**config.mk**
```make
export PLATFORM = asap7
export DESIGN_NAME = memory_module
export DESIGN_NICKNAME = d
export VERILOG_FILES = /design/src/rtl/mem_pkg.sv /design/src/rtl/vec_lane_assembler.sv /design/src/rtl/memory_module.sv
export SDC_FILE = /design/constraint.sdc
export NUM_CORES = 1
export LEC_CHECK = 0
export BUFFER_PORTS_ARGS = -buffer_cell BUFx2_ASAP7_75t_R
export CAP_MARGIN = 10
export CELL_PAD_IN_SITES_DETAIL_PLACEMENT = 1
export CELL_PAD_IN_SITES_GLOBAL_PLACEMENT = 2
export CORE_ASPECT_RATIO = 0.9
export CORE_UTILIZATION = 40
export CORNER = WC
export DETAILED_ROUTE_END_ITERATION = 10
export GPL_ROUTABILITY_DRIVEN = 0
export PLACE_DENSITY = 0.93
export SYNTH_ARGS = -nofsm -noshare
export SYNTH_HDL_FRONTEND = slang
export SYNTH_HIERARCHICAL = 1
export SYNTH_MINIMUM_KEEP_SIZE = 0
export SYNTH_SLANG_ARGS = --single-unit
```
**constraint.sdc**
```tcl
# times in ps, capacitances in fF
create_clock -name clk -period 1400 [get_ports clk]
set_input_delay 420 -clock clk [delete_from_list [all_inputs] [get_ports clk]]
set_output_delay 420 -clock clk [all_outputs]
set_load 0.5 [all_outputs]
```
**src/rtl/mem_pkg.sv**
```systemverilog
// Shared types and sizing for the memory stage: FSM states, datapath widths, watchdog limit.
package mem_pkg;

   localparam int unsigned WORD_W      = 32;
   localparam int unsigned VEC_W       = 128;
   localparam int unsigned BEATS_VEC   = 4;
   localparam int unsigned TIMEOUT_MAX = 255;

   typedef enum logic [1:0] {
      IDLE,
      ACCESS,
      DONE
   } state_e;

   // Byte address of a beat; wraps modulo 2^32 by construction.
   function automatic logic [WORD_W-1:0] beat_addr(input logic [WORD_W-1:0] base,
                                                   input logic [1:0]        beat);
      return base + {{(WORD_W-4){1'b0}}, beat, 2'b00};
   endfunction

endpackage

```
**src/rtl/vec_lane_assembler.sv**
```systemverilog
// 128-bit lane register: preloaded with store data (or zero for loads), one 32-bit lane
// written per acked load beat, one lane read out per store beat.
module vec_lane_assembler
   import mem_pkg::*;
(
   input  logic              clk,
   input  logic              rst,
   input  logic              i_init_en,
   input  logic [VEC_W-1:0]  i_init,
   input  logic              i_wr_en,
   input  logic [1:0]        i_lane,
   input  logic [WORD_W-1:0] i_wdata,
   output logic [VEC_W-1:0]  o_lanes_next,
   output logic [WORD_W-1:0] o_rdata
);

   logic [VEC_W-1:0] r_lanes;

   // Exposes the register with the current beat already merged so the final beat can be
   // written back in the same edge that retires it.
   always_comb begin
      o_lanes_next = r_lanes;
      if (i_wr_en) begin
         o_lanes_next[{i_lane, 5'd0} +: WORD_W] = i_wdata;
      end
   end

   assign o_rdata = r_lanes[{i_lane, 5'd0} +: WORD_W];

   always_ff @(posedge clk or negedge rst) begin
      if (!rst) begin
         r_lanes <= '0;
      end else if (i_init_en) begin
         r_lanes <= i_init;
      end else begin
         r_lanes <= o_lanes_next;
      end
   end

endmodule

```
**src/rtl/memory_module.sv**
```systemverilog
// Pipeline memory stage: ALU pass-through or 1/4-beat 32-bit memory access with stall.
// Optional access watchdog and sticky mem_err port enabled by defining MEM_TIMEOUT_EN.
module memory_module
   import mem_pkg::*;
(
   input  logic              clk,
   input  logic              rst,
   input  logic              valid_in,
   input  logic              MemRd,
   input  logic              MemWr,
   input  logic              RegWr_in,
   input  logic              VF_in,
   input  logic [3:0]        R_V_dest_in,
   input  logic [WORD_W-1:0] ALURES,
   input  logic [VEC_W-1:0]  ALURES1,
   input  logic [VEC_W-1:0]  R3_V3,
   output logic              stall,
   output logic              mem_req,
   output logic              mem_we,
   output logic [WORD_W-1:0] mem_addr,
   output logic [WORD_W-1:0] mem_wdata,
   input  logic              mem_ack,
   input  logic [WORD_W-1:0] mem_rdata,
   output logic              valid_out,
   output logic              RegWr_out,
   output logic              VF,
   output logic [3:0]        R_V_dest,
   output logic [VEC_W-1:0]  ResRV
`ifdef MEM_TIMEOUT_EN
   ,
   output logic              mem_err
`endif
);

   state_e            r_state, w_state_next;
   logic [1:0]        r_beat;
   logic [WORD_W-1:0] r_base;
   logic              r_is_vec, r_is_store, r_regwr, r_vf_op;
   logic [3:0]        r_dest_op;
   logic              r_valid_out, r_regwr_out, r_vf;
   logic [3:0]        r_dest;
   logic [VEC_W-1:0]  r_resrv;

   logic              w_access, w_accept, w_start, w_alu, w_last;
   logic              w_beat_ack, w_done_ok, w_timeout;
   logic [VEC_W-1:0]  w_lanes_next;
   logic [WORD_W-1:0] w_lane_rdata;

   assign w_access   = (r_state == ACCESS);
   // DONE accepts new work exactly like IDLE, giving back-to-back operations.
   assign w_accept   = rst && valid_in && !w_access;
   assign w_start    = w_accept && (MemRd || MemWr);
   assign w_alu      = w_accept && !(MemRd || MemWr);
   assign w_beat_ack = w_access && mem_ack;
   assign w_last     = r_is_vec ? (r_beat == 2'(BEATS_VEC - 1)) : (r_beat == 2'd0);
   assign w_done_ok  = w_beat_ack && w_last;

`ifdef MEM_TIMEOUT_EN
   logic [7:0] r_wdog;
   logic       r_mem_err;

   assign w_timeout = w_access && !mem_ack && (r_wdog == 8'(TIMEOUT_MAX - 1));
   assign mem_err   = r_mem_err;

   always_ff @(posedge clk or negedge rst) begin
      if (!rst) begin
         r_wdog    <= '0;
         r_mem_err <= 1'b0;
      end else begin
         if (!w_access || mem_ack) begin
            r_wdog <= '0;
         end else begin
            r_wdog <= r_wdog + 8'd1;
         end
         if (w_timeout) begin
            r_mem_err <= 1'b1;
         end
      end
   end
`else
   assign w_timeout = 1'b0;
`endif

   always_comb begin
      w_state_next = r_state;
      unique case (r_state)
         IDLE, DONE: w_state_next = w_start ? ACCESS : IDLE;
         ACCESS:     if (w_done_ok || w_timeout) w_state_next = DONE;
         default:    w_state_next = IDLE;
      endcase
   end

   assign stall     = w_access || w_start;
   assign mem_req   = w_access;
   assign mem_we    = w_access && r_is_store;
   assign mem_addr  = w_access ? beat_addr(r_base, r_beat) : '0;
   assign mem_wdata = (w_access && r_is_store) ? w_lane_rdata : '0;

   assign valid_out = r_valid_out;
   assign RegWr_out = r_regwr_out;
   assign VF        = r_vf;
   assign R_V_dest  = r_dest;
   assign ResRV     = r_resrv;

   vec_lane_assembler u_lanes (
      .clk          (clk),
      .rst          (rst),
      .i_init_en    (w_start),
      .i_init       ((MemWr && !MemRd) ? R3_V3 : '0),
      .i_wr_en      (w_beat_ack && !r_is_store),
      .i_lane       (r_beat),
      .i_wdata      (mem_rdata),
      .o_lanes_next (w_lanes_next),
      .o_rdata      (w_lane_rdata)
   );

   always_ff @(posedge clk or negedge rst) begin
      if (!rst) begin
         r_state     <= IDLE;
         r_beat      <= '0;
         r_base      <= '0;
         r_is_vec    <= 1'b0;
         r_is_store  <= 1'b0;
         r_regwr     <= 1'b0;
         r_vf_op     <= 1'b0;
         r_dest_op   <= '0;
         r_valid_out <= 1'b0;
         r_regwr_out <= 1'b0;
         r_vf        <= 1'b0;
         r_dest      <= '0;
         r_resrv     <= '0;
      end else begin
         r_state     <= w_state_next;
         r_valid_out <= 1'b0;
         if (w_alu) begin
            r_valid_out <= 1'b1;
            r_regwr_out <= RegWr_in;
            r_vf        <= VF_in;
            r_dest      <= R_V_dest_in;
            r_resrv     <= ALURES1;
         end
         if (w_start) begin
            r_beat     <= '0;
            r_base     <= ALURES;
            r_is_vec   <= VF_in;
            r_is_store <= MemWr && !MemRd;
            r_regwr    <= RegWr_in;
            r_vf_op    <= VF_in;
            r_dest_op  <= R_V_dest_in;
         end
         if (w_beat_ack) begin
            r_beat <= r_beat + 2'd1;
         end
         if (w_done_ok) begin
            r_valid_out <= 1'b1;
            r_regwr_out <= r_regwr && !r_is_store;
            r_vf        <= r_vf_op;
            r_dest      <= r_dest_op;
            if (!r_is_store) begin
               r_resrv <= w_lanes_next;
            end
         end
         if (w_timeout) begin
            r_valid_out <= 1'b1;
            r_regwr_out <= 1'b0;
            r_vf        <= r_vf_op;
            r_dest      <= r_dest_op;
         end
      end
   end

endmodule

```
**asap7_excerpts/config.mk**
```make
# Some lines of asap7/config.mk
# A value set with ?= is a default, which the design's own settings replace.
export DONT_USE_CELLS          = *x1p*_ASAP7* *xp*_ASAP7*
export DONT_USE_CELLS          += SDF* ICG*
export PLACE_DENSITY ?= 0.60
export MIN_ROUTING_LAYER       ?= M2
export MIN_CLK_ROUTING_LAYER   ?= M4
export MAX_ROUTING_LAYER       ?= M7
```
**asap7_excerpts/tech.lef**
```lef
# Some lines of asap7/lef/asap7_tech_1x_201209.lef
LAYER M2
  TYPE ROUTING ;
  DIRECTION HORIZONTAL ;
  WIDTH 0.018 ;
  PITCH 0.045 0.036 ;
END M2
LAYER M3
  TYPE ROUTING ;
  DIRECTION VERTICAL ;
  PITCH 0.036 ;
  WIDTH 0.018 ;
END M3
LAYER M4
  TYPE ROUTING ;
  DIRECTION HORIZONTAL ;
  PITCH 0.048 ;
  WIDTH 0.024 ;
END M4
LAYER M5
  TYPE ROUTING ;
  DIRECTION VERTICAL ;
  PITCH 0.048 ;
  WIDTH 0.024 ;
END M5
LAYER M6
  TYPE ROUTING ;
  DIRECTION HORIZONTAL ;
  PITCH 0.064 ;
  WIDTH 0.032 ;
END M6
LAYER M7
  TYPE ROUTING ;
  DIRECTION VERTICAL ;
  PITCH 0.064 ;
  WIDTH 0.032 ;
  TYPE ROUTING ;
  DIRECTION VERTICAL ;
END M7
# Some lines of asap7/lef/asap7sc7p5t_28_R_1x_220121a.lef
SITE asap7sc7p5t
  CLASS CORE ;
  SIZE 0.054 BY 0.270 ;
END asap7sc7p5t
```
**asap7_excerpts/setRC.tcl**
```tcl
# Some lines of asap7/setRC.tcl
# kohm/um and fF/um, for estimates until the routed wires are extracted.
set_layer_rc -layer M2 -resistance 4.62311E-02 -capacitance 1.84542E-01
set_layer_rc -layer M3 -resistance 3.63251E-02 -capacitance 1.53955E-01
set_layer_rc -layer M4 -resistance 2.03083E-02 -capacitance 1.89434E-01
set_layer_rc -layer M5 -resistance 1.93005E-02 -capacitance 1.71593E-01
set_layer_rc -layer M6 -resistance 1.18619E-02 -capacitance 1.76146E-01
set_layer_rc -layer M7 -resistance 1.25311E-02 -capacitance 1.47030E-01
set_wire_rc -signal -resistance 3.23151E-02 -capacitance 1.73323E-01
set_wire_rc -clock -resistance 5.13971E-02 -capacitance 1.44549E-01
```
**asap7_excerpts/cells.lib**
```liberty
/* Parts of the Liberty data used for synthesis and timing (excerpt, values as in the source).
   Cells: for some kinds of gate, the type with the most instances after synthesis (run 1). Some
   cells of the worst setup path after synthesis (run 1) are included. Some of that path's arcs have
   their delay table, with only the index points near the path's slews and loads. Where several
   tables fit an arc's edges, the slowest sets its delay; tables that set no delay on this path are
   left out. Further tables are examples, with their first few index points only. All files have the
   units and conditions of the first. Other cells, attributes and tables are omitted. */
/* asap7/lib/NLDM/asap7sc7p5t_INVBUF_RVT_SS_nldm_220122.lib.gz */
library (asap7sc7p5t_INVBUF_RVT_SS_nldm_211120) {
  delay_model : table_lookup;
  capacitive_load_unit (1,ff);
  leakage_power_unit : "1pW";
  time_unit : "1ps";
  voltage_unit : "1V";
  nom_temperature : 100;
  nom_voltage : 0.63;
  operating_conditions (PVT_0P63V_100C) {
    process : 1;
    temperature : 100;
    voltage : 0.63;
  }
  lu_table_template (delay_template_7x7_x1) {
    variable_1 : input_net_transition;
    variable_2 : total_output_net_capacitance;
  }
  cell (BUFx2_ASAP7_75t_R) {
    area : 0.0729;
    leakage_power () {
      value : 1885.9;
    }
    pin (Y) {
      direction : output;
      function : "A";
      max_capacitance : 92.16;
      timing () {
        related_pin : "A";
        timing_sense : positive_unate;
        timing_type : combinational;
        cell_fall (delay_template_7x7_x1) {
          index_1 ("5, 10, 20, 40");
          index_2 ("2.88, 5.76");
          values ( \
            "32.3373, 40.2369", \
            "33.9744, 41.8852", \
            "37.607, 45.5072", \
            "44.6455, 52.5143" \
          );
        }
      }
    }
    pin (A) {
      direction : input;
      capacitance : 0.5065;
    }
  }
  cell (BUFx3_ASAP7_75t_R) {
    area : 0.08748;
    pin (Y) {
      direction : output;
      function : "A";
      max_capacitance : 92.16;
      timing () {
        related_pin : "A";
        timing_sense : positive_unate;
        timing_type : combinational;
        cell_fall (delay_template_7x7_x1) {
          index_1 ("10, 20, 40");
          index_2 ("2.88, 5.76, 11.52");
          values ( \
            "29.8185, 35.4588, 45.4512", \
            "33.4763, 39.1304, 49.1311", \
            "40.4033, 46.0787, 56.0753" \
          );
        }
      }
    }
    pin (A) {
      direction : input;
      capacitance : 0.587707;
    }
  }
  cell (INVx1_ASAP7_75t_R) {
    area : 0.04374;
    leakage_power () {
      value : 707.158;
    }
    pin (Y) {
      direction : output;
      function : "!A";
      max_capacitance : 46.08;
    }
    pin (A) {
      direction : input;
      capacitance : 0.578766;
    }
  }
}
/* asap7/lib/NLDM/asap7sc7p5t_OA_RVT_SS_nldm_211120.lib.gz */
library (asap7sc7p5t_OA_RVT_SS_nldm_211120) {
  lu_table_template (delay_template_7x7_x1) {
    variable_1 : input_net_transition;
    variable_2 : total_output_net_capacitance;
  }
  cell (OA211x2_ASAP7_75t_R) {
    area : 0.11664;
    pin (Y) {
      direction : output;
      function : "(A1 * B * C) + (A2 * B * C)";
      max_capacitance : 92.16;
      timing () {
        related_pin : "B";
        timing_sense : positive_unate;
        timing_type : combinational;
        when : "(A1 * A2 * C)";
        cell_fall (delay_template_7x7_x1) {
          index_1 ("10, 20, 40");
          index_2 ("1.44, 2.88");
          values ( \
            "54.3689, 60.5942", \
            "57.5715, 63.7942", \
            "64.5959, 70.8144" \
          );
        }
      }
    }
    pin (A1) {
      direction : input;
      capacitance : 0.452518;
    }
    pin (A2) {
      direction : input;
      capacitance : 0.481403;
    }
    pin (B) {
      direction : input;
      capacitance : 0.364942;
    }
    pin (C) {
      direction : input;
      capacitance : 0.375156;
    }
  }
}
/* asap7/lib/NLDM/asap7sc7p5t_SEQ_RVT_SS_nldm_220123.lib */
library (asap7sc7p5t_SEQ_RVT_SS_nldm_220123) {
  power_lut_template (passive_power_template_7x1) {
    variable_1 : input_transition_time;
  }
  cell (DFFASRHQNx1_ASAP7_75t_R) {
    area : 0.37908;
    leakage_power () {
      value : 4004.39;
    }
    pin (QN) {
      direction : output;
      function : "IQN";
      max_capacitance : 46.08;
    }
    pin (CLK) {
      direction : input;
      capacitance : 0.433982;
      internal_power () {
        when : "(!D * !RESETN * !SETN * !QN)";
        rise_power (passive_power_template_7x1) {
          index_1 ("5, 10");
          values ( \
            "0.212268, 0.210696" \
          );
        }
      }
    }
    pin (D) {
      direction : input;
      capacitance : 0.527811;
    }
    pin (RESETN) {
      direction : input;
      capacitance : 0.704025;
    }
    pin (SETN) {
      direction : input;
      capacitance : 1.02641;
    }
    ff (IQN,IQNN) {
      clear : "!SETN";
      clocked_on : "CLK";
      next_state : "!D";
      preset : "!RESETN";
    }
  }
}
/* asap7/lib/NLDM/asap7sc7p5t_SIMPLE_RVT_SS_nldm_211120.lib.gz */
library (asap7sc7p5t_SIMPLE_RVT_SS_nldm_211120) {
  lu_table_template (delay_template_7x7_x1) {
    variable_1 : input_net_transition;
    variable_2 : total_output_net_capacitance;
  }
  power_lut_template (power_template_7x7_x1) {
    variable_1 : input_transition_time;
    variable_2 : total_output_net_capacitance;
  }
  cell (AND2x2_ASAP7_75t_R) {
    area : 0.08748;
    leakage_power () {
      value : 2258.46;
    }
    pin (Y) {
      direction : output;
      function : "(A * B)";
      max_capacitance : 92.16;
      internal_power () {
        related_pin : "B";
        rise_power (power_template_7x7_x1) {
          index_1 ("5, 10");
          index_2 ("1.44, 2.88");
          values ( \
            "0.138848, 0.144898", \
            "0.13715, 0.142799" \
          );
        }
      }
    }
    pin (A) {
      direction : input;
      capacitance : 0.447496;
    }
    pin (B) {
      direction : input;
      capacitance : 0.490388;
    }
  }
  cell (OR2x2_ASAP7_75t_R) {
    area : 0.08748;
    pin (Y) {
      direction : output;
      function : "(A) + (B)";
      max_capacitance : 92.16;
      timing () {
        related_pin : "A";
        timing_sense : positive_unate;
        timing_type : combinational;
        cell_fall (delay_template_7x7_x1) {
          index_1 ("5, 10");
          index_2 ("1.44, 2.88, 5.76");
          values ( \
            "35.482, 40.6937, 49.3193", \
            "36.8618, 42.101, 50.722" \
          );
        }
      }
      timing () {
        related_pin : "B";
        timing_sense : positive_unate;
        timing_type : combinational;
        cell_fall (delay_template_7x7_x1) {
          index_1 ("20, 40");
          index_2 ("1.44, 2.88, 5.76");
          values ( \
            "38.7949, 44.0292, 52.6406", \
            "45.0362, 50.2291, 58.7949" \
          );
        }
      }
    }
    pin (A) {
      direction : input;
      capacitance : 0.473034;
    }
    pin (B) {
      direction : input;
      capacitance : 0.486821;
    }
  }
}
```
* Word level (Yosys, flattened, before mapping)
Cells that the tools add are included.
Cells by class: shifts and indexed selects 3, add/subtract/negate cells 3, reduce and logical (&&, ||, !) cells 21, equal/unequal tests 4, mux-type cells 23
Operator list (count):
- 128-bit two-way mux | 6
- 128-bit bitwise mux | 1
- 32-bit by 9-bit variable shift with 128-bit output, first input constant | 1
- 128-bit by 8-bit variable part select with 32-bit output | 1
- 32-bit by 9-bit variable part select with 128-bit output | 1
- 32-bit two-way mux | 2
- 32-bit by 4-bit adder with 32-bit output | 1
- 1-bit logical AND | 10
- 7-bit negation with 9-bit output | 1
- 1-bit two-way mux | 8
- 4-bit two-way mux | 2
- 2-bit two-way mux | 3
- 2-bit == test, second input constant | 2
- 1-bit zero test | 4
- 2-bit zero test | 2
- 2-bit one-hot mux with 2 select lines | 1
- 2-bit nonzero test | 2
- 2-bit by 1-bit adder with 2-bit output, second input constant | 1
- 2-bit by 1-bit == test with 1-bit output, second input constant | 1
- 1-bit logical OR | 2
- 2-bit by 1-bit inequality test with 1-bit output, second input constant | 1
- 2-bit OR reduction | 1
Storage, ports and cells: bits of input ports 332, register bits 306, output and inout port bits 202, word-level logic and storage cells 67

* Logic depth before layout (Yosys ltp)
Gate-level depths: netlist (run 1).
depth after elaboration 7, mapped depth 12, mapped depth without buffers 8

* Cells and area by module
Netlist (run 1), hierarchy kept.
Modules (own cells, without submodules):
- memory_module | area an instance 189.846 sq um, sequential area each 67.476 sq um, cells each 1424, times used 1
- vec_lane_assembler | area an instance 154.781 sq um, sequential area each 48.522 sq um, cells each 1167, times used 1

* Least setup slack after synthesis (run 1)
Ideal clock, no wire load.
kind input -> output, start point input port MemRd, end point output port stall, buffers on the path 3, slack 300.7 ps, stages on the path 6, required time 980.0 ps, arrival time 679.3 ps, cells stage by stage OR2x2 > OA211x2 > BUFx2 > BUFx3 > BUFx3 > OR2x2
On the way: longest elaborated chain between the ends 3
RTL lines:
- start: declaration | line memory_module.sv:9 | input logic MemRd,
- 1-bit logical OR | line memory_module.sv:52 | assign w_start = w_accept && (MemRd || MemWr);
- 1-bit logical AND | line memory_module.sv:52
- net w_start | line memory_module.sv:44 | logic w_access, w_accept, w_start, w_alu, w_last;
- 1-bit logical OR | line memory_module.sv:93 | assign stall = w_access || w_start;
- end: declaration | line memory_module.sv:17 | output logic stall,
The timed path passes the listed nets, and every way through them passes these cells.

* Worst setup path after layout (run 1)
start point input port MemWr, end point output port stall
On the way: longest elaborated chain between the ends 3
RTL lines:
- start: declaration | line memory_module.sv:10 | input logic MemWr,
- 1-bit logical OR | line memory_module.sv:52
- 1-bit logical AND | line memory_module.sv:52
- 1-bit logical OR | line memory_module.sv:93
Every way passes these cells.

* Use of the excerpt's cells after synthesis (run 1)
Cells by type:
- AND2x2 | count 385, area of all instances 33.680 sq um
- DFFASRHQNx1 | count 306, area of all instances 115.998 sq um
- INVx1 | count 299, area of all instances 13.078 sq um
- BUFx2 | count 186, area of all instances 13.559 sq um
- BUFx3 | count 49, area of all instances 4.287 sq um
- OA211x2 | count 34, area of all instances 3.966 sq um
- OR2x2 | count 9, area of all instances 0.787 sq um
- types not in the excerpt (38) | count 1323, area of all instances 159.272 sq um
- total | count 2591, area of all instances 344.627 sq um

* Worst setup path after synthesis (run 1), arc by arc
Ideal clock, no wire load.
Start of the path: kind input -> output, input arrival 420.0 ps
Arcs:
- OR2x2 | timing arc A -> Y, edges fall -> fall, slew at the input 0.0 ps, fanout 4, load capacitance 2.33 fF, arc delay 37.3 ps, output arrival 457.3 ps
- OA211x2 | timing arc B -> Y, edges fall -> fall, slew at the input 22.1 ps, fanout 1, load capacitance 0.51 fF, arc delay 54.3 ps, output arrival 511.6 ps
- BUFx2 | timing arc A -> Y, edges fall -> fall, slew at the input 19.7 ps, fanout 7, load capacitance 3.63 fF, arc delay 39.6 ps, output arrival 551.1 ps
- BUFx3 | timing arc A -> Y, edges fall -> fall, slew at the input 25.4 ps, fanout 10, load capacitance 9.16 fF, arc delay 46.9 ps, output arrival 598.0 ps
- BUFx3 | timing arc A -> Y, edges fall -> fall, slew at the input 37.3 ps, fanout 10, load capacitance 5.30 fF, arc delay 44.2 ps, output arrival 642.3 ps
- OR2x2 | timing arc B -> Y, edges fall -> fall, slew at the input 25.3 ps, fanout 1, load capacitance 0.50 fF, arc delay 37.0 ps, output arrival 679.3 ps
At the end point: arrival time 679.3 ps, required time 980.0 ps, slack 300.7 ps

==> impl_metrics.py, run 1 <==
metrics = {
    "outcome": {
        "status": "finished, final reports clean",
    },
    "layout": {
        "drive_gt1_frac": 0.4189,
        "fillers": 5750,
        "antenna_cells": 0,
        "syn2layout_area_growth_pct": 14.00,
        "finalNetCount": 3551,
        "postLayoutCellArea_um2": 392.9,
        "mostFrequentLayoutCell": "BUFx2",
        "final_cell_mix": "BUFx2 (548), AND2x2 (385), DFFASRHQNx1 (306), TIEHIx1 (306), INVx1 (295)",
        "fin_cells": 3488,
    },
    "worst_setup_path": {
        "crit_fanout": 51,
        "end_kind": "output port",
        "crit_top_cell": "OR2x2",
        "cp.arrival_ps": 763,
        "cpPeakStageDelay_ps": 105,
        "start_kind": "primary input",
        "crit_type": "primary input to output port",
        "r2r_setup_slack_ps": 498,
        "cp.required_ps": 980,
        "crit_chain": "BUFx5 -> OR2x2 -> OA211x2 -> OR2x2 -> BUFx2",
        "cpMaxStageDelayCell": "OA211x2",
        "path_buf_inv": 2,
        "cpLargestDelayFamily": "simple AND/OR/NAND/NOR gates",
    },
    "sta": {
        "fmax_mhz": 845.6,
        "finClkSkew_ps": 13.37,
        "post-route-min-period_ps": 1183,
        "tightest_slew_ps": 299.0,
        "final.setup.tns_ps": 0,
        "rsz0062_at_grt": "false",
        "maxSlewViolCount": 0,
        "max_slew_margin": 0.06552,
        "hold_violations": 0,
        "fin_crit_sh": 0.8447,
        "setup_viol": 0,
        "finalWorstSetupSlack_ps": 217.4,
    },
    "floorplan": {
        "core-area_um2": 850.7,
        "start_util": 0.4051,
        "die_y_um": 29.85,
        "dieArea_um2": 983.1,
        "dieWidth_um": 32.94,
        "rows": 102,
        "io-pin-count": 534,
    },
    "job": {
        "max-cap-violations": 0,
    },
    "global_routing": {
        "grt_max_degree": 97,
        "grtUsageTotal": 0.1336,
        "grt_overflow_total": 0,
        "grt_pass1_vias": 25503,
        "grt_pass1_wl_um": 16140,
    },
    "clocking": {
        "h-tree-depth": 1,
        "cts_made_buffers": 21,
        "max-clock-path-buffers": 3,
        "cts_tree": "built",
        "numClockSinks": 306,
        "clk_latency_ps": 133,
        "clk_pin_slew_ps": 24,
        "cts_setup_buffers": 0,
        "ctsHoldBuffers": 0,
        "ctsResizeCount": 0,
        "cts_root_buffer": "BUFx8",
    },
    "logic_synthesis": {
        "synth.largest_area_cell": "DFFASRHQNx1",
        "syn_area_per_cell_um2": 0.1330,
        "synth_top_area_share": 0.3366,
        "synth_area_um2": 344.6,
        "synthArstFlopShare": 1.000,
        "synth_flop_cell": "DFFASRHQNx1",
        "netlist_instances": 2591,
        "synth_cell_types": 45,
        "synth_area_leaders": "DFFASRHQNx1 (34%), AND2x2 (9.8%), OA31x2 (8.2%)",
        "ys_seq_area_frac": 0.3366,
        "ys_warn_count": 33,
        "synth-seq-cells": 306,
    },
    "place": {
        "hpwlAfterDp_um": 8277,
        "numPlacedInstances": 3451,
        "dpl_cell_area_um2": 384.6,
        "place_ws_ps": 230.8,
        "io_buffers": 533,
    },
    "detailed_routing": {
        "wire_per_inst_um": 3.269,
        "dr.pass1.iters": 4,
        "wl_m2_um": 3973,
        "wirelength_um": 11400,
        "ant_nets": 0,
        "wl_m3_um": 5528,
        "wl_m4_um": 1240,
        "vias": 28128,
        "vias_per_cell": 8.064,
        "drc": 0,
        "first_iter_violations": 536,
    },
    "pwr": {
        "pwr_density_cell_mw_per_mm2": 3404,
        "total_power_mw": 1.337,
        "leakage_nw": 3872,
        "ir_drop_uv": 1275,
    },
    "hold_path": {
        "hp-class": "flop to flop",
    },
}
[through the flow]
| step | util | hold slack, ps |
|---|---|---|
| floorplan | - | 80.84 |
| global placement | 0.4522 | 84.21 |
| detailed placement | 0.4522 | 84.78 |
| CTS | 0.4619 | 84.64 |
| global route | 0.4619 | 85.74 |
| finish | 0.4619 | 83.69 |
[Yosys cell counts, drive strengths merged, types with 5 or more instances]
master     count
OR5           10
OR4          145
NAND2         74
NOR2         116
OA21         104
OAI21         10
OA31         129
AND4         103
DFFASRHQN    306
AOI221        65
OR3           30
AO32           5
INV          305
AND5           6
AO22          64
OA211         34
AOI21        103
AOI22         31
AO21         115
NOR3           7
OR2           10
AND2         386
BUF          273
AND3         148
[logic make-up after synthesis]
kind of cell	synth area share
other	0.0002538
AND/OR/NAND/NOR	0.2775
XOR/XNOR	0.0009307
AO/OA/AOI/OAI	0.2755
buffers and inverters	0.1086
adder cells (fa/ha/maj)	0.0005923
flip-flops	0.3366
[final timing paths]
path | start | endpoint | cells after the start
max | MemWr | stall | 5
min | R_V_dest[0] | R_V_dest[0] | 1
max reg2reg | r_state[1] | u_lanes/r_lanes[79] | 7
min reg2reg | R_V_dest[0] | R_V_dest[0] | 1
max in group asynchronous | rst | ResRV[98] | 4
min in group asynchronous | rst | r_base[16] | 1
[per-layer routing]
| metal | global-route usage | part of all wire |
|---|---|---|
| M2 | 0.2896 | 0.35 |
| M3 | 0.2714 | 0.48 |
| M4 | 0.04732 | 0.11 |
| M5 | 0.04646 | 0.058 |
| M6 | 0 | 0 |
| M7 | 0 | 0 |
[state kept, by name, summed over array words and instances (netlist names)]
name	cells
r_is_store	1
R_V_dest	4
RegWr_out	1
VF	1
valid_out	1
u_lanes/r_lanes	128
r_dest_op	4
ResRV	128
r_vf_op	1
r_beat	2
r_base	32
r_state	2
r_regwr	1
[report_power, final]
group	leakage (nW)	total, mW	switching (mW)	internal [mW]
combinational	2980	0.741	0.363	0.375
sequential	720	0.424	0.0754	0.348
clock	172	0.173	0.0805	0.0918
[worst reg2reg max path: stages (launching register included)]
cell and delay [ps]:
DFFASRHQNx1 154, INVx1 121, OA211x2 132, BUFx5 125, BUFx2 197, NOR2x1 66
AND4x1 41, AOI221x1 22
[cell type report]
class / count / area (µm²) / share of cell area
Tie cell: 306 / 13.38 / 0.03407
Clock inverter: 5 / 0.4228 / 0.001076
Timing Repair Buffer: 573 / 43.00 / 0.1094
Clock buffer: 32 / 7.829 / 0.01993
Multi-Input combinational cell: 1705 / 191.1 / 0.4864
Tap cell: 256 / 7.465 / 0.01900
Inverter: 305 / 13.69 / 0.03485
Sequential cell: 306 / 116.0 / 0.2952
(Power assumes the default switching activity.)
==> run 2, diff against run 1 <==
- CORE_UTILIZATION: 40 -> 33
- PLACE_DENSITY: 0.93 -> 0.83
- clock period: 1400 -> 1081 ps (I/O delays scaled with it)
==> run 2 against run 1 <==
Effect of this change: sequential share of layout area is 0.28 points lower; worst setup slack worse by 180 ps; combinational power is 32% higher; largest cell class unchanged; sequential power is 29% higher; power is 32% higher; clock power is 41% higher; global-route usage is 1.3 points lower.
==> impl_metrics.py, run 2 (same netlist as run 1, synthesis figures left out) <==
metrics = {
    "floorplan": {
        "core-area_mm2": 0.001038,
        "die_y_um": 32.66,
        "start_util": 0.3320,
        "dieArea_mm2": 0.001178,
        "io-pin-count": 534,
        "dieWidth_um": 36.06,
        "rows": 113,
    },
    "sta": {
        "fin_crit_sh": 0.9627,
        "max_slew_margin": 0.09308,
        "setup_viol": 0,
        "maxSlewViolCount": 0,
        "post-route-min-period_ps": 1041,
        "final.setup.tns_ps": 0,
        "finalWorstSetupSlack_ps": 40.37,
        "tightest_slew_ps": 290.2,
        "hold_violations": 0,
        "finClkSkew_ps": 14.26,
        "holdWs_ps": 85.47,
        "rsz0062_at_grt": "false",
        "fmax_mhz": 961.0,
    },
    "worst_setup_path": {
        "r2r_cells": 7,
        "cp.required_ps": 757,
        "start_kind": "flop",
        "end_kind": "output port",
        "crit_type": "flop to output port",
        "r2r_setup_slack_ps": 292,
        "cp.arrival_ps": 716,
        "crit_fanout": 18,
    },
    "clocking": {
        "cts_tree": "built",
        "cts_root_buffer": "BUFx8",
        "ctsResizeCount": 0,
        "h-tree-depth": 1,
        "ctsHoldBuffers": 0,
        "max-clock-path-buffers": 3,
        "numClockSinks": 306,
        "cts_setup_buffers": 0,
        "clk_pin_slew_ps": 24,
        "cts_made_buffers": 22,
        "clk_latency_ps": 137,
    },
    "global_routing": {
        "grtUsageTotal": 0.1209,
        "grt_pass1_wl_um": 17300,
        "grt_overflow_total": 0,
        "grt_max_degree": 103,
        "grt_pass1_vias": 25516,
    },
    "place": {
        "io_buffers": 533,
        "dpl_cell_area_um2": 387.4,
        "hpwlAfterDp_um": 9267,
        "numPlacedInstances": 3496,
        "place_ws_ps": 166.3,
    },
    "outcome": {
        "status": "finished, final reports clean",
    },
    "layout": {
        "fin_cells": 3534,
        "postLayoutCellArea_um2": 396.7,
        "final_cell_mix": "BUFx2 (554), AND2x2 (385), DFFASRHQNx1 (306), TIEHIx1 (306), INVx1 (295)",
        "finalNetCount": 3570,
        "antenna_cells": 0,
        "mostFrequentLayoutCell": "BUFx2",
        "syn2layout_area_growth_pct": 15.11,
        "drive_gt1_frac": 0.4223,
        "final_util": 0.3822,
    },
    "hold_path": {
        "hp-class": "flop to flop",
        "whs_path_depth": 1,
    },
    "pwr": {
        "leakage_nw": 3953,
        "total_power_mw": 1.767,
        "pwr_density_cell_mw_per_mm2": 4454,
        "ir_drop_uv": 1658,
    },
    "detailed_routing": {
        "wirelength_um": 12370,
        "dr.pass1.iters": 5,
        "drc": 0,
        "wire_per_inst_um": 3.501,
        "ant_nets": 0,
        "vias": 28616,
        "vias_per_cell": 8.097,
        "first_iter_violations": 678,
    },
    "job": {
        "max-cap-violations": 0,
    },
}
run 2: cell count changes in the layout (fill, tap and decap cells not counted), sizes merged:
cell	previous run	this run
BUF	605	625
INV	310	309
run 2: final cells by class:
class	instances	area (µm²)
clock buffer	34	8.981
tie	306	13.38
timing repair buffer	591	44.94
tap	283	8.252
clock inverter	4	0.3499
inverter	305	13.71
multi-input combinational	1705	191.1
fill	6395	641.2
sequential	306	116.0
run 2: metal layers:
metal,GRT usage,vias to the layer above,routed length (µm),part of all wire
M1,-,9988,-,-
M4,0.03718,409,1191,0.096
M6,0,0,0,0
M3,0.2351,1867,5727,0.46
M7,0,-,0,0
M2,0.2826,16350,4785,0.39
M5,0.03824,2,669,0.054
run 2: power by group:
part           internal (mW)  switching, mW  total (mW)
Combinational          0.487          0.485       0.975
Sequential             0.450         0.0970       0.548
Clock                  0.137          0.106       0.244
run 2: critical path: stages, from the launching register on:
cell and delay, ps:
DFFASRHQNx1 130, OR2x2 56, FAx1 43, INVx1 67, OR3x2 110, OR5x1 77
OA211x2 56, BUFx2 31
run 2: final timing paths:
path | from | end
min in group asynchronous | rst | r_base[14]
worst max-delay path | r_beat[0] | mem_addr[26]
worst max register to register | r_beat[0] | ResRV[8]
max in group asynchronous | rst | ResRV[68]
worst min-delay path | R_V_dest[3] | R_V_dest[3]
worst min register to register | R_V_dest[3] | R_V_dest[3]
==> run 3, diff against run 2 <==
- BUFFER_PORTS_ARGS: -buffer_cell BUFx2_ASAP7_75t_R -> -buffer_cell BUFx4_ASAP7_75t_R
- PLACE_DENSITY: 0.83 -> not set
- PLACE_DENSITY_LB_ADDON: not set -> 0.1
==> run 3 against run 2 <==
Effect of this change: clock skew increased by 0.86 ps; first-iteration DRC count decreased by 26%; design area increased by 3.8%; via count decreased by 1.8%; die area unchanged; combinational power increased by 6%; critical path depth unchanged; worst hold slack got worse by 1.1 ps; register-to-register slack got worse by 32 ps; utilization increased by 1.5 points; largest power group unchanged.
==> impl_metrics.py, run 3 (same netlist as run 1, synthesis figures left out) <==
metrics = {
    "place": {
        "dpl_cell_area_um2": 402.1,
        "hpwlAfterDp_um": 9106,
        "io_buffers": 533,
    },
    "clocking": {
        "numClockSinks": 306,
        "clk_latency_ps": 140,
        "ctsHoldBuffers": 0,
        "max-clock-path-buffers": 3,
        "h-tree-depth": 1,
        "cts_tree": "built",
        "cts_setup_buffers": 0,
        "clk_pin_slew_ps": 23,
        "cts_root_buffer": "BUFx8",
        "ctsResizeCount": 0,
        "cts_made_buffers": 22,
    },
    "sta": {
        "tightest_slew_ps": 289.3,
        "post-route-min-period_ps": 1048,
        "max_slew_margin": 0.09582,
        "final.setup.tns_ps": 0,
        "rsz0062_at_grt": "false",
        "finClkSkew_ps": 15.11,
        "setup_viol": 0,
        "maxSlewViolCount": 0,
        "hold_violations": 0,
        "fmax_mhz": 953.9,
        "fin_crit_sh": 0.9698,
    },
    "worst_setup_path": {
        "start_kind": "flop",
        "crit_start": "r_beat[0]",
        "r2r_start": "r_state[1]",
        "crit_end": "mem_addr[26]",
        "crit_type": "flop to output port",
        "cpLargestDelayFamily": "simple AND/OR/NAND/NOR gates",
        "path_buf_inv": 2,
        "cp.arrival_ps": 724,
        "r2r-end": "u_lanes/r_lanes[92]",
        "cpMaxStageDelayCell": "DFFASRHQNx1",
        "crit_fanout": 18,
        "r2r_cells": 7,
        "cp.required_ps": 757,
        "r2r_setup_slack_ps": 260,
        "crit_chain": "OR2x2 -> FAx1 -> INVx2 -> OR3x2 -> OR5x1 -> OA211x2 -> BUFx4",
        "cpPeakStageDelay_ps": 131,
        "path_depth": 7,
        "end_kind": "output port",
    },
    "pwr": {
        "pwr_density_cell_mw_per_mm2": 4435,
        "p_seq_frac": 0.300,
        "p_sw_mw": 0.6879,
        "intPower_mw": 1.134,
        "ir_drop_uv": 1569,
        "total_power_mw": 1.827,
        "leakage_nw": 4390,
        "p_clk_frac": 0.134,
        "comb_power_share": 0.565,
        "p_sw_frac": 0.3766,
    },
    "detailed_routing": {
        "wl_m4_um": 930,
        "wl_m3_um": 6151,
        "first_iter_violations": 502,
        "vias_per_cell": 7.956,
        "dr.pass1.iters": 6,
        "drc": 0,
        "ant_nets": 0,
        "vias": 28092,
        "wire_per_inst_um": 3.511,
        "wirelength_um": 12400,
        "wl_m2_um": 4687,
    },
    "layout": {
        "antenna_cells": 0,
        "seq_area_um2": 116.0,
        "multi_input_area_um2": 191.1,
        "finalNetCount": 3565,
        "final_cell_mix": "BUFx4 (531), AND2x2 (385), DFFASRHQNx1 (306), TIEHIx1 (306), INVx1 (294)",
        "postLayoutCellArea_um2": 411.9,
        "mostFrequentLayoutCell": "BUFx4",
        "drive_gt1_frac": 0.4221,
        "fillers": 6391,
        "syn2layout_area_growth_pct": 19.52,
    },
    "global_routing": {
        "grt_max_degree": 101,
        "grt_pass1_wl_um": 17600,
        "grt_pass1_vias": 26688,
        "grtUsageTotal": 0.1222,
        "grt_overflow_total": 0,
    },
    "outcome": {
        "status": "finished, final reports clean",
    },
    "floorplan": {
        "start_util": 0.3320,
        "core-area_mm2": 0.001038,
        "dieWidth_um": 36.06,
        "die_y_um": 32.66,
        "io-pin-count": 534,
        "dieArea_mm2": 0.001178,
        "rows": 113,
    },
    "hold_path": {
        "hp-class": "flop to flop",
    },
    "job": {
        "max-cap-violations": 0,
    },
}
run 3: how the worst min path moves through the flow:
stage | startpoint | to | cells past startpoint
after floorplan | R_V_dest[0] | R_V_dest[0] | 1
after detailed placement | R_V_dest[1] | R_V_dest[1] | 1
after global routing | R_V_dest[0] | R_V_dest[0] | 1
final | R_V_dest[1] | R_V_dest[1] | 1
after global placement | R_V_dest[2] | R_V_dest[2] | 1
after CTS | R_V_dest[1] | R_V_dest[1] | 1
run 3: routing by layer:
layer	part of all wire	GRT usage
M5	0.051	0.03571
M6	0	0
M4	0.075	0.03608
M2	0.38	0.2660
M3	0.50	0.2573
M7	0	0
run 3: area by class of cell:
cell class / count / area share
multi-input cells: 1705 / 0.4640
flip-flops and latches: 306 / 0.2816
repair buffers: 586 / 0.1457
inverters: 305 / 0.03331
tie cells: 306 / 0.03250
clock buffers: 34 / 0.02163
well taps: 283 / 0.02004
clock inverters: 6 / 0.001204
run 3: worst register-to-register path: stages (launching register included):
cell and delay, ps:
DFFASRHQNx1 150, INVx1 122, OA211x2 92, BUFx5 90, BUFx5 162, NOR2x1 88
AND4x1 41, AOI221x1 24
run 3: power by group through the flow:
stage	sequential (mW)	combinational, mW	clock [mW]
global placement	0.553	1.02	0
floorplan	0.530	0.776	0
global route	0.557	1.08	0.257
detailed placement	0.555	1.03	0
finish	0.549	1.03	0.245
CTS	0.550	1.04	0.248
run 3: through the flow:
stage | util | worst slack [ps] | std cells | hold WS [ps]
finish | 0.3968 | 32.66 | 3531 | 84.41
global route | 0.3968 | 7.390 | 3531 | 89.40
CTS | 0.3965 | 9.144 | 3530 | 85.35
detailed placement | 0.3874 | 163.2 | 3490 | 85.47
global placement | 0.3874 | 167.8 | 3490 | 84.97
floorplan | - | 173.1 | 2895 | 80.84
